## config.mk

```make
export PLATFORM = ihp-sg13g2
export DESIGN_NAME = cache_fill_fsm
export DESIGN_NICKNAME = d
export VERILOG_FILES = /design/src/rtl/cache_fill_fsm.sv
export SDC_FILE = /design/constraint.sdc
export NUM_CORES = 1
export LEC_CHECK = 0
export BUFFER_PORTS_ARGS = -buffer_cell sg13g2_buf_2
export CORE_MARGIN = 25
export CORE_UTILIZATION = 40
export CTS_BUF_LIST = sg13g2_buf_16
export CTS_CLUSTER_DIAMETER = 80
export DETAILED_ROUTE_END_ITERATION = 6
export GPL_ROUTABILITY_DRIVEN = 0
export GPL_TIMING_DRIVEN = 0
export PLACE_DENSITY = 0.73
export SKIP_LAST_GASP = 1
export SLEW_MARGIN = 0
export SYNTH_ARGS = -nofsm -noshare
export SYNTH_HDL_FRONTEND = slang
export SYNTH_SLANG_ARGS = --single-unit
```

## constraint.sdc

```tcl
create_clock -name clk -period 1.8 [get_ports clk]
set_input_delay 0.36 -clock clk [delete_from_list [all_inputs] [get_ports clk]]
set_output_delay 0.36 -clock clk [all_outputs]
set_load 0.01 [all_outputs]
```

## src/rtl/cache_fill_fsm.sv

```systemverilog
// rtl/cache_fill_fsm.sv - cache miss block-fill engine streaming pipelined memory returns into the data array.
// Optional critical-word-first ordering: CACHE_FILL_CRITICAL_FIRST_EN.
module cache_fill_fsm #(
   parameter int BLOCK_WORDS = 8,
   parameter int ADDR_W      = 16,
   parameter int DATA_W      = 16
) (
   input  logic              clk,
   input  logic              rst_n,
   input  logic              miss_detected,
   input  logic [ADDR_W-1:0] miss_address,
   output logic              fsm_busy,
   output logic              mem_enable,
   output logic [ADDR_W-1:0] memory_address,
   input  logic              memory_data_valid,
   input  logic [DATA_W-1:0] memory_data,
   output logic              write_data_array,
   output logic [ADDR_W-1:0] cache_word_addr,
   output logic [DATA_W-1:0] cache_word_data,
   output logic              write_tag_array,
   output logic              fill_done
);

   localparam int OFF_W = $clog2(BLOCK_WORDS);
   localparam int CNT_W = OFF_W + 1;
   localparam int BLK_W = ADDR_W - OFF_W - 1;
   localparam logic [CNT_W-1:0] BW_C     = CNT_W'(BLOCK_WORDS);
   localparam logic [OFF_W-1:0] LAST_OFF = OFF_W'(BLOCK_WORDS - 1);

   typedef enum logic {IDLE, FILL} state_t;

   state_t           state_q, state_d;
   logic [BLK_W-1:0] base_q, base_d;
   logic [CNT_W-1:0] issue_cnt_q, issue_cnt_d;
   logic [CNT_W-1:0] recv_cnt_q, recv_cnt_d;
   logic [OFF_W-1:0] iss_k, rcv_k, iss_off, rcv_off;
   logic             accept;
   logic             unused_addr_bits;

   // Once every request is out, the request address parks on the last word issued.
   assign iss_k = (issue_cnt_q == BW_C) ? LAST_OFF : issue_cnt_q[OFF_W-1:0];
   assign rcv_k = recv_cnt_q[OFF_W-1:0];
   assign unused_addr_bits = ^miss_address[OFF_W:0];

`ifdef CACHE_FILL_CRITICAL_FIRST_EN
   logic [OFF_W-1:0] start_q, start_d;

   always_ff @(posedge clk or negedge rst_n) begin
      if (!rst_n) start_q <= '0;
      else        start_q <= start_d;
   end

   always_comb begin
      start_d = start_q;
      if (state_q == IDLE && miss_detected) start_d = miss_address[OFF_W:1];
   end

   // Offsets wrap inside the block because the sum is truncated to OFF_W bits.
   assign iss_off = iss_k + start_q;
   assign rcv_off = rcv_k + start_q;
`else
   assign iss_off = iss_k;
   assign rcv_off = rcv_k;
`endif

   assign accept = memory_data_valid && (recv_cnt_q < issue_cnt_q);

   always_ff @(posedge clk or negedge rst_n) begin
      if (!rst_n) begin
         state_q     <= IDLE;
         base_q      <= '0;
         issue_cnt_q <= '0;
         recv_cnt_q  <= '0;
      end else begin
         state_q     <= state_d;
         base_q      <= base_d;
         issue_cnt_q <= issue_cnt_d;
         recv_cnt_q  <= recv_cnt_d;
      end
   end

   always_comb begin
      state_d          = state_q;
      base_d           = base_q;
      issue_cnt_d      = issue_cnt_q;
      recv_cnt_d       = recv_cnt_q;
      fsm_busy         = 1'b0;
      mem_enable       = 1'b0;
      memory_address   = '0;
      write_data_array = 1'b0;
      cache_word_addr  = '0;
      cache_word_data  = '0;
      write_tag_array  = 1'b0;
      fill_done        = 1'b0;
      case (state_q)
         IDLE: begin
            // Stall combinationally so the core freezes in the miss cycle itself.
            fsm_busy = miss_detected & rst_n;
            if (miss_detected) begin
               base_d      = miss_address[ADDR_W-1:OFF_W+1];
               issue_cnt_d = '0;
               recv_cnt_d  = '0;
               state_d     = FILL;
            end
         end
         FILL: begin
            fsm_busy       = 1'b1;
            memory_address = {base_q, iss_off, 1'b0};
            if (issue_cnt_q < BW_C) begin
               mem_enable  = 1'b1;
               issue_cnt_d = issue_cnt_q + 1'b1;
            end
            if (accept) begin
               write_data_array = 1'b1;
               cache_word_addr  = {base_q, rcv_off, 1'b0};
               cache_word_data  = memory_data;
               recv_cnt_d       = recv_cnt_q + 1'b1;
               if (recv_cnt_q == BW_C - 1'b1) begin
                  write_tag_array = 1'b1;
                  fill_done       = 1'b1;
                  state_d         = IDLE;
               end
            end
         end
         default: state_d = IDLE;
      endcase
   end

endmodule

```

Word-level counts from Yosys, hierarchy flattened:

Index checks and enable logic that the tools add are counted.

* register bits after elaboration: 21
* input port bits: 36
* output and inout bits: 53
* logic and storage cells: 42

* add/subtract/negate cells: 2
* $lt $le $gt $ge: 2
* equal/unequal tests: 5
* multiplexer cells: 23
* bitwise logic cells: 2
* reductions and logical operators: 4

Operators with widths (number)
* $mux 16: 5
* $pmux 4 s2: 2
* $mux 4: 3
* $mux 1: 10
* $add 4x1->4 const B: 2
* $reduce_and 2->1: 3
* $eq 4x3->1 const B: 1
* $eq 4x4->1 const B: 1
* $lt 4x4->1: 1
* $lt 4x4->1 const B: 1
* $ne 2x1->1 const B: 2
* $pmux 1 s2: 2
* $mux 3: 1
* $ne 2x2->1 const B: 1
* $and 1x1->1: 1
* $logic_and 1x1->1: 1
* $not 1->1: 1

Logic depth before layout (Yosys ltp):

Gate-level depths: netlist (run 1).

* word-level depth: 4
* mapped depth: 7
* mapped depth without buffers: 5

Worst setup path after synthesis (run 1):

OpenSTA, ideal clock, no wires.

* path type: in2out
* start: in memory_data_valid
* end: out write_tag_array
* arrival time: 0.933 ns
* required time: 1.440 ns
* slack: 0.507 ns
* cell stages on the path: 4
* buffers on the path: 1
* cell sequence: and2_1 > nand2_1 > nor3_1 > buf_1

* longest elaborated chain between the ends: 3

Ends and longest elaborated chain
* start, declared: RTL line 15 `input logic memory_data_valid,`
* $logic_and 1x1->1: RTL line 66 `assign accept = memory_data_valid && (recv_cnt_q < issue_cnt_q);`
* $mux 1 (2 in series)
* end, declared: RTL line 20 `output logic write_tag_array,`

No other way between the ends.

Worst setup path in the final report (run 1):

* start: reg issue_cnt_q[0]
* end: out cache_word_addr[7]

* longest elaborated chain between the ends: 4

Ends and longest elaborated chain
* start, declared: RTL line 34 `logic [CNT_W-1:0] issue_cnt_q, issue_cnt_d;`
* start signal, assigned: RTL line 77 `issue_cnt_q <= issue_cnt_d;`
* $lt 4x4->1: RTL line 66
* $logic_and 1x1->1: RTL line 66
* $mux 16: RTL line 113 `if (accept) begin`
* $mux 16: RTL line 95 `case (state_q)`
* end, declared: RTL line 18 `output logic [ADDR_W-1:0] cache_word_addr,`

No other way between the ends.

==> impl_results.md, run 1 <==
- Clock Skew: 0.000621 ns
- Layout filler cell count: approximately 310
- Final slew viol count: 0
- CTS tree: built
- Worst slew margin: between 90% and 100%
- Cell variety after synth: 27
- Sequential-to-total area share from yosys stat: around 43%
- Worst-path maximum fanout: 8
- Maxcap violations: 0
- RSZ-0062 raised after global routing: false
- Final Hold Viols: 0
- P_leak: ~170 nW
- Tot Pwr: 3.07 mW
- Multi-input logic area: 1150 um2
- PwrDens: roughly 900 nW/um2
- CTS max path bufs: 2
- Crit-path cells: buf_8, buf_2, nand2b_1, a21oi_2, nor4_2, nor2_2, buf_8, buf_8, buf_2, and2_1, buf_2
- Critical path endpoint category: output pin
- Initial antenna violation count: 0
- CP startpoint kind: flop
- Inst Count DP: around 240
- Ranking of synthesized cells by area: dfrbpq_1 43%, and2_1 16%, mux2_1 9.8%
- Slowest-stage cell, CP: dfrbpq_1
- YS warnings: 1
- Drt wl/cell: around 26 um
- Final setup fails: 0
- H-tree Lvls: 2
- Outcome: finished clean
- Clock latency on the worst-skew pair: ~0.13 ns
- Num CTS Buffers: 5
- Max Clk Rate: 0.590 GHz
- Post-DP Area: 3220 um2
- Final HPWL DP: ~5.5 mm
- Largest net degree at the start of global routing: 9
- Clk sink count: 21
- Vias in the first global route: 1366
- Metal2 wire length: slightly above 3 mm
- Worst path arrival time: roughly 1.3 ns
- Ports: 89
- Peak VDD IR: about 4600 uV
- Hold Path Class: flop to flop
- I/O Buffers: 82
- Mapped Cells: between 100 and 150
- Clk pin slew, worst setup/hold paths: 0.02 ns
- Design area: roughly 3500 um2
- Most frequent cells in the layout: 88 x buf_2, 43 x and2_1, 21 x dfrbpq_1, 13 x inv_1, 13 x mux2_1
- DR WL Metal4: just under 60 um
- Top cell type's share of synthesized area: between 40% and 50%
- Fin crit period: about 1.7 ns
- Flops & latches, synth: 21
- Kind of critical path: flop to output pin
- Main synth FF type: dfrbpq_1
- Full die area: roughly 16000 um2
- WL Metal3: 3.40 mm
- # DRC: 0
- Synth area leader: dfrbpq_1
- Netlist Area Pre-Place: approximately 2400 um2
- CP max stage delay: about 0.18 ns
- Final WL: around 6.5 mm
- Register area: roughly 1000 um2
- CP required: roughly 1.4 ns
- Tcrit/Tclk final: 94.2%
- Grt total ovfl: 0
- Fin nets: around 290
- Clock root cell: buf_16
- Slew at the pin closest to its max-slew limit: between 0.2 and 0.25 ns
- ANT cells: 0
- Commonest non-fill, non-tap cell in the layout: buf_2
- Pre-Repair DR Iteration Count: 5
- Sum Neg Setup Slack: 0 ns
- N_taps: 0
- DR vias: roughly 1300
- First-pass GRT wire length: 9.41 mm
- Antenna-violating nets left: 0
- Die Ht: about 130 um
- Core box area: just under 6000 um2
- Via density: 5.15
- Share of layout cells above drive strength 1: roughly two fifths
- Initial core utilization: between 40 and 50%
- All-Layer GR Usage: under 10%
- Max-fanout violation count: 0
- Num rows: 20
- P&R area growth vs syn: 46.8%
- Final non-filler cell total: between 200 and 300
- Mean Syn Cell Area: about 16 um2
- Die Span X: 127 um
- Initial DRC Count: 69
## synthesized netlist by cell type (3+ instances only)
library cell  instances
xor2_1                3
dfrbpq_1             21
inv_1                10
a21oi_1               6
nand3_1               5
nor2_1                7
nand2_1               3
o21ai_1               6
buf_1                 4
and2_1               43
nor3_1                4
mux2_1               13
buf_8                 5
## routing by layer
metal   part of all wire, %  global-route usage [%]  vias up
Metal5                    0                       0        -
Metal4                 0.89                       0        0
Metal3                   52                    9.81        8
Metal2                   47                    12.0      589
Metal1                    -                       -      705
## final cells by class
class	count	area share [%]
clock inverters	3	0.464
flip-flops and latches	21	29.3
repair buffers	95	24.5
plain buffers	11	4.70
tie cells	2	0.413
multi-input cells	106	32.7
clock buffers	5	6.45
inverters	10	1.55
## worst max-delay path, delay by kind of cell (launching register included)
family,cells,cell delay (ns)
and+or+nand+nor,4,0.42
DFF,1,0.18
buffers and inverters,6,0.52
AOI/OAI and AO/OA,1,0.07
## final timing paths
path | slack, ns | end | from | cells after the start
min reg2reg | 0.32 | base_q[0]$_DFFE_PN0P_ | base_q[0]$_DFFE_PN0P_ | 1
max | 0.10 | cache_word_addr[7] | issue_cnt_q[0]$_DFFE_PN0P_ | 11
min in group asynchronous | 0.61 | base_q[4]$_DFFE_PN0P_ | rst_n | 2
max in group asynchronous | 1.10 | issue_cnt_q[0]$_DFFE_PN0P_ | rst_n | 2
min | 0.32 | base_q[0]$_DFFE_PN0P_ | base_q[0]$_DFFE_PN0P_ | 1
max reg2reg | 0.45 | base_q[8]$_DFFE_PN0P_ | state_q$_DFF_PN0_ | 6
## per-stage QoR
step	worst slack [ns]	hold WS, ns	utilization, %
floorplan	0.507	0.306	-
global placement	0.308	0.320	54.2
finish	0.104	0.324	60.6
CTS	0.0122	0.326	59.8
global route	0.0188	0.337	60.6
detailed placement	0.0632	0.320	55.4
## where the power goes
| group | switching, mW | total, mW | internal [mW] |
|---|---|---|---|
| Clock | 0.151 | 0.560 | 0.409 |
| Sequential | 0.117 | 1.05 | 0.935 |
| Combinational | 0.656 | 1.46 | 0.805 |
| Total | 0.923 | 3.07 | 2.15 |
## kinds of logic (layout without fill, tap and decap cells)
logic type,count (synthesis),count (layout),share of synthesized area (%)
buffers and inverters,21,124,9.17
flip-flops,21,21,43.0
multiplexers,14,14,10.7
other,1,2,0.303
XOR/XNOR,3,3,1.82
AND/OR/NAND/NOR,74,74,28.9
AO/OA/AOI/OAI,15,15,6.21
## flip-flops by register name, indices dropped and copies added (netlist names)
name	flops
base_q	12
issue_cnt_q	4
recv_cnt_q	4
state_q	1
## what timing repair did
| item | CTS | global route |
|---|---|---|
| setup buffers | 0 | 3 |
| hold endpoints to repair | 0 | 0 |
| pin swaps | 1 | 2 |
| endpoints found under the setup margin | 24 | 24 |
| gates resized for setup | 4 | 2 |
| hold buffers | 0 | 0 |
Note: power is estimated with default switching activity, not from simulation.
==> run 2: changes to the inputs <==
--- a/config.mk
+++ b/config.mk
@@ -5,7 +5,9 @@
 export SDC_FILE = /design/constraint.sdc
 export NUM_CORES = 1
 export LEC_CHECK = 0
+export ABC_AREA = 1
 export BUFFER_PORTS_ARGS = -buffer_cell sg13g2_buf_2
+export CORE_ASPECT_RATIO = 1.25
 export CORE_MARGIN = 25
 export CORE_UTILIZATION = 40
 export CTS_BUF_LIST = sg13g2_buf_16
@@ -13,7 +15,7 @@
 export DETAILED_ROUTE_END_ITERATION = 6
 export GPL_ROUTABILITY_DRIVEN = 0
 export GPL_TIMING_DRIVEN = 0
-export PLACE_DENSITY = 0.73
+export PLACE_DENSITY = 0.71
 export SKIP_LAST_GASP = 1
 export SLEW_MARGIN = 0
 export SYNTH_ARGS = -nofsm -noshare
==> constraint.sdc (replaced) <==
create_clock -name clk -period 1.9 [get_ports clk]
set_input_delay 0.38 -clock clk [delete_from_list [all_inputs] [get_ports clk]]
set_output_delay 0.38 -clock clk [all_outputs]
set_load 0.01 [all_outputs]
==> impl_results.md, run 2 <==
- Initial core utilization: 42.3% (was 41.3%)
- YS warnings: 1 (unchanged)
- Commonest non-fill, non-tap cell in the layout: buf_2 (unchanged)
- Initial antenna violation count: 0 (unchanged)
- CTS tree: built (unchanged)
- Synth area leader: dfrbpq_1 (unchanged)
- Number of cells on the critical path: 11 (unchanged)
- Hold WS: 0.323 ns (was 0.324 ns)
- Slowest-stage cell, CP: dfrbpq_1 (unchanged)
- Clock latency on the worst-skew pair: 0.14 ns (was 0.13 ns)
- Fin crit period: 1.74 ns
- All-Layer GR Usage: 5.48% (was 5.40%)
- Final slew viol count: 0 (unchanged)
- Highest Signal Layer: Metal4 (unchanged)
- Full die area: 17300 um2 (was 16200 um2)
- Final WL: 6.90 mm (was 6.49 mm)
- CP startpoint kind: flop (unchanged)
- Worst setup slack after layout: 0.162 ns (was 0.104 ns)
- CP max stage delay: 0.23 ns (was 0.18 ns)
- Hold-fix buffers, CTS: 0 (unchanged)
- P_leak: 184 nW (was 174 nW)
- Clock Skew: 0.00170 ns (was 0.000621 ns)
- Worst R2R Path Depth: 9 (was 6)
- FF-to-FF Start: state_q$_DFF_PN0_ (unchanged)
- Setup WS pre-CTS: -0.0299 ns (was 0.0632 ns)
- Crit-path cells: inv_2, nand2_1, nand3_1, nor2_2, nand2_2, buf_8, buf_2, buf_16, buf_2, nor2_2, buf_2 (was buf_8, buf_2, nand2b_1, a21oi_2, nor4_2, nor2_2, buf_8, buf_8, buf_2, and2_1, buf_2)
- Worst-path maximum fanout: 8 (unchanged)
- WP buf/inv: 6 (unchanged)
- DR WL Metal4: 22 um (was 58 um)
- Most frequent cells in the layout: 86 x buf_2, 35 x nand2_1, 28 x nor2b_2, 23 x inv_1, 21 x dfrbpq_1 (was 88 x buf_2, 43 x and2_1, 21 x dfrbpq_1, 13 x inv_1, 13 x mux2_1)
- Main synth FF type: dfrbpq_1 (unchanged)
- Largest registers: base_q (12), issue_cnt_q (4), recv_cnt_q (4) (unchanged)
- CP delay by family, top: buffers and inverters (unchanged)
- Die Span X: 123 um (was 127 um)
- Netlist Area Pre-Place: 2650 um2 (was 2400 um2)
- Peak VDD IR: 3080 uV (was 4630 uV)
- Hold Crit Depth: 1 (unchanged)
- CTS max path bufs: 2 (unchanged)
- Post-DP Area: 3480 um2 (was 3220 um2)
- Pre-Repair DR Iteration Count: 4 (was 5)
- Worst path arrival time: 1.36 ns (was 1.34 ns)
- Cell variety after synth: 25 (was 27)
- Metal2 wire length: 3.92 mm (was 3.02 mm)
- Count leader, synth: nand2_1 (was and2_1)
- RR Endpoint: base_q[7]$_DFFE_PN0P_ (was base_q[8]$_DFFE_PN0P_)
- Core box area: 6260 um2 (was 5810 um2)
- DR vias: 1303 (was 1302)
- Design area: 3730 um2 (was 3520 um2)
- Initial DRC Count: 46 (was 69)
- Hold Path Class: flop to flop (unchanged)
- Ranking of synthesized cells by area: dfrbpq_1 39%, nor2b_2 13%, nand2_1 9.6% (was dfrbpq_1 43%, and2_1 16%, mux2_1 9.8%)
- Final HPWL DP: 5.81 mm (was 5.49 mm)
- Most frequent CP cell: buf_2
- Num CTS Buffers: 5 (unchanged)
- WL Metal3: 2.96 mm (was 3.40 mm)
- Layout filler cell count: 363 (was 307)
- First-pass GRT wire length: 10.2 mm (was 9.41 mm)
- Outcome: finished clean (unchanged)
- Max reg flops: 12 (unchanged)
- Kind of critical path: flop to output pin (unchanged)
- P&R area growth vs syn: 40.8% (was 46.8%)
- Via density: 4.74 (was 5.15)
- Drt wl/cell: 25.1 um (was 25.6 um)
- Biggest register: base_q (unchanged)
- Largest net degree at the start of global routing: 9 (unchanged)
- Flops & latches, synth: 21 (unchanged)
- Final setup fails: 0 (unchanged)
- # DRC: 0 (unchanged)
- Min-Delay Startpoint: base_q[5]$_DFFE_PN0P_ (was base_q[0]$_DFFE_PN0P_)
- Flop2flop setup slack: 0.40 ns (was 0.45 ns)
- PwrDens: 749 nW/um2 (was 874 nW/um2)
- WHS Endpoint: base_q[5]$_DFFE_PN0P_ (was base_q[0]$_DFFE_PN0P_)
- Clk sink count: 21 (unchanged)
- H-tree Lvls: 2 (unchanged)
- I/O Buffers: 82 (unchanged)
- Critical path endpoint category: output pin (unchanged)
- Top cell type's share of synthesized area: 38.8% (was 43.0%)
- Synth top cells by count: 35 x nand2_1, 28 x nor2b_2, 21 x dfrbpq_1, 20 x inv_1, 12 x mux2_1 (was 43 x and2_1, 21 x dfrbpq_1, 13 x mux2_1, 10 x inv_1, 7 x nor2_1)
- Mapped Cells: 173 (was 149)
- Max-fanout violation count: 0 (unchanged)
- Tcrit/Tclk final: between 90% and 100%
- CP required: 1.52 ns (was 1.44 ns)
- Clock root cell: buf_16 (unchanged)
- Fin nets: 310 (was 288)
- Slew at the pin closest to its max-slew limit: 0.255 ns (was 0.226 ns)
- Grt total ovfl: 0 (unchanged)
- RSZ-0062 raised after global routing: false (unchanged)
- Worst slew margin: 89.8% (was 91.0%)
- Mean Syn Cell Area: 15.3 um2 (was 16.1 um2)
- Clk pin slew, worst setup/hold paths: 0.02 ns (about the same)
- Maxcap violations: 0 (unchanged)
- Vias in the first global route: 1359 (was 1366)
- N_taps: 0 (unchanged)
- Num rows: 23 (was 20)
- Final Hold Viols: 0 (unchanged)
- Share of layout cells above drive strength 1: 50.2% (was 41.9%)
- Ports: 89 (unchanged)
- ANT cells: 0 (unchanged)
- Max Clk Rate: approximately 0.58 GHz
- Antenna-violating nets left: 0 (unchanged)
- Die Ht: 141 um (was 127 um)
- Sequential-to-total area share from yosys stat: 38.8% (was 43.0%)
-- run 2: repair_timing --
item,CTS,global route
setup buffers,0,0
gates resized for setup,1,3
setup endpoints to repair,24,24
endpoints found under the hold margin,0,0
gates cloned,0,0
-- run 2: report_power, final --
| group | internal [mW] | switching [mW] | total [mW] |
|---|---|---|---|
| Clock | 0.388 | 0.148 | 0.536 |
| Combinational | 0.691 | 0.609 | 1.30 |
| Sequential | 0.854 | 0.103 | 0.956 |
| Total | 1.93 | 0.860 | 2.79 |
-- run 2: layout make-up --
type / instances / area, um2 / share of cell area, %
multi-input cells: 114 / 1210 / 32.3
plain buffers: 11 / 250 / 6.71
flip-flops and latches: 21 / 1030 / 27.6
clock inverters: 3 / 16.3 / 0.438
inverters: 26 / 156 / 4.18
tie cells: 2 / 14.5 / 0.389
clock buffers: 5 / 227 / 6.08
repair buffers: 93 / 831 / 22.3
-- run 2: cells by family after synthesis --
logic type / share of synthesized area [%]
and+or+nand+nor: 31.6
buffers and inverters: 15.3
xor gates and xnor gates: 1.64
muxes: 8.22
AOI/OAI and AO/OA: 4.11
other: 0.274
DFF: 38.8
-- run 2: metal layers --
layer | vias up | GRT usage [%]
Metal5 | - | 0
Metal4 | 0 | 0
Metal2 | 551 | 14.7
Metal3 | 11 | 8.05
Metal1 | 741 | -
-- run 2: how the worst max path moves through the flow --
stage | from | to | slack, ns
floorplan | memory_data_valid | write_tag_array | 0.64
global placement | memory_data_valid | write_tag_array | 0.49
detailed placement | memory_data_valid | cache_word_addr[1] | -0.03
CTS | issue_cnt_q[3]$_DFFE_PN0P_ | cache_word_addr[1] | 0.06
global route | recv_cnt_q[0]$_DFFE_PN0P_ | cache_word_addr[10] | 0.04
finish | issue_cnt_q[3]$_DFFE_PN0P_ | cache_word_addr[1] | 0.16
-- run 2: per-stage QoR --
| step | total power, mW | std cells | TNS, ns | util (%) |
|---|---|---|---|---|
| after floorplan | 1.80 | 174 | 0 | - |
| after global placement | 2.22 | 256 | 0 | 54.3 |
| after detailed placement | 2.27 | 267 | -0.144 | 55.6 |
| after CTS | 2.81 | 275 | 0 | 59.5 |
| after global routing | 2.96 | 275 | 0 | 59.6 |
| final | 2.79 | 275 | 0 | 59.6 |
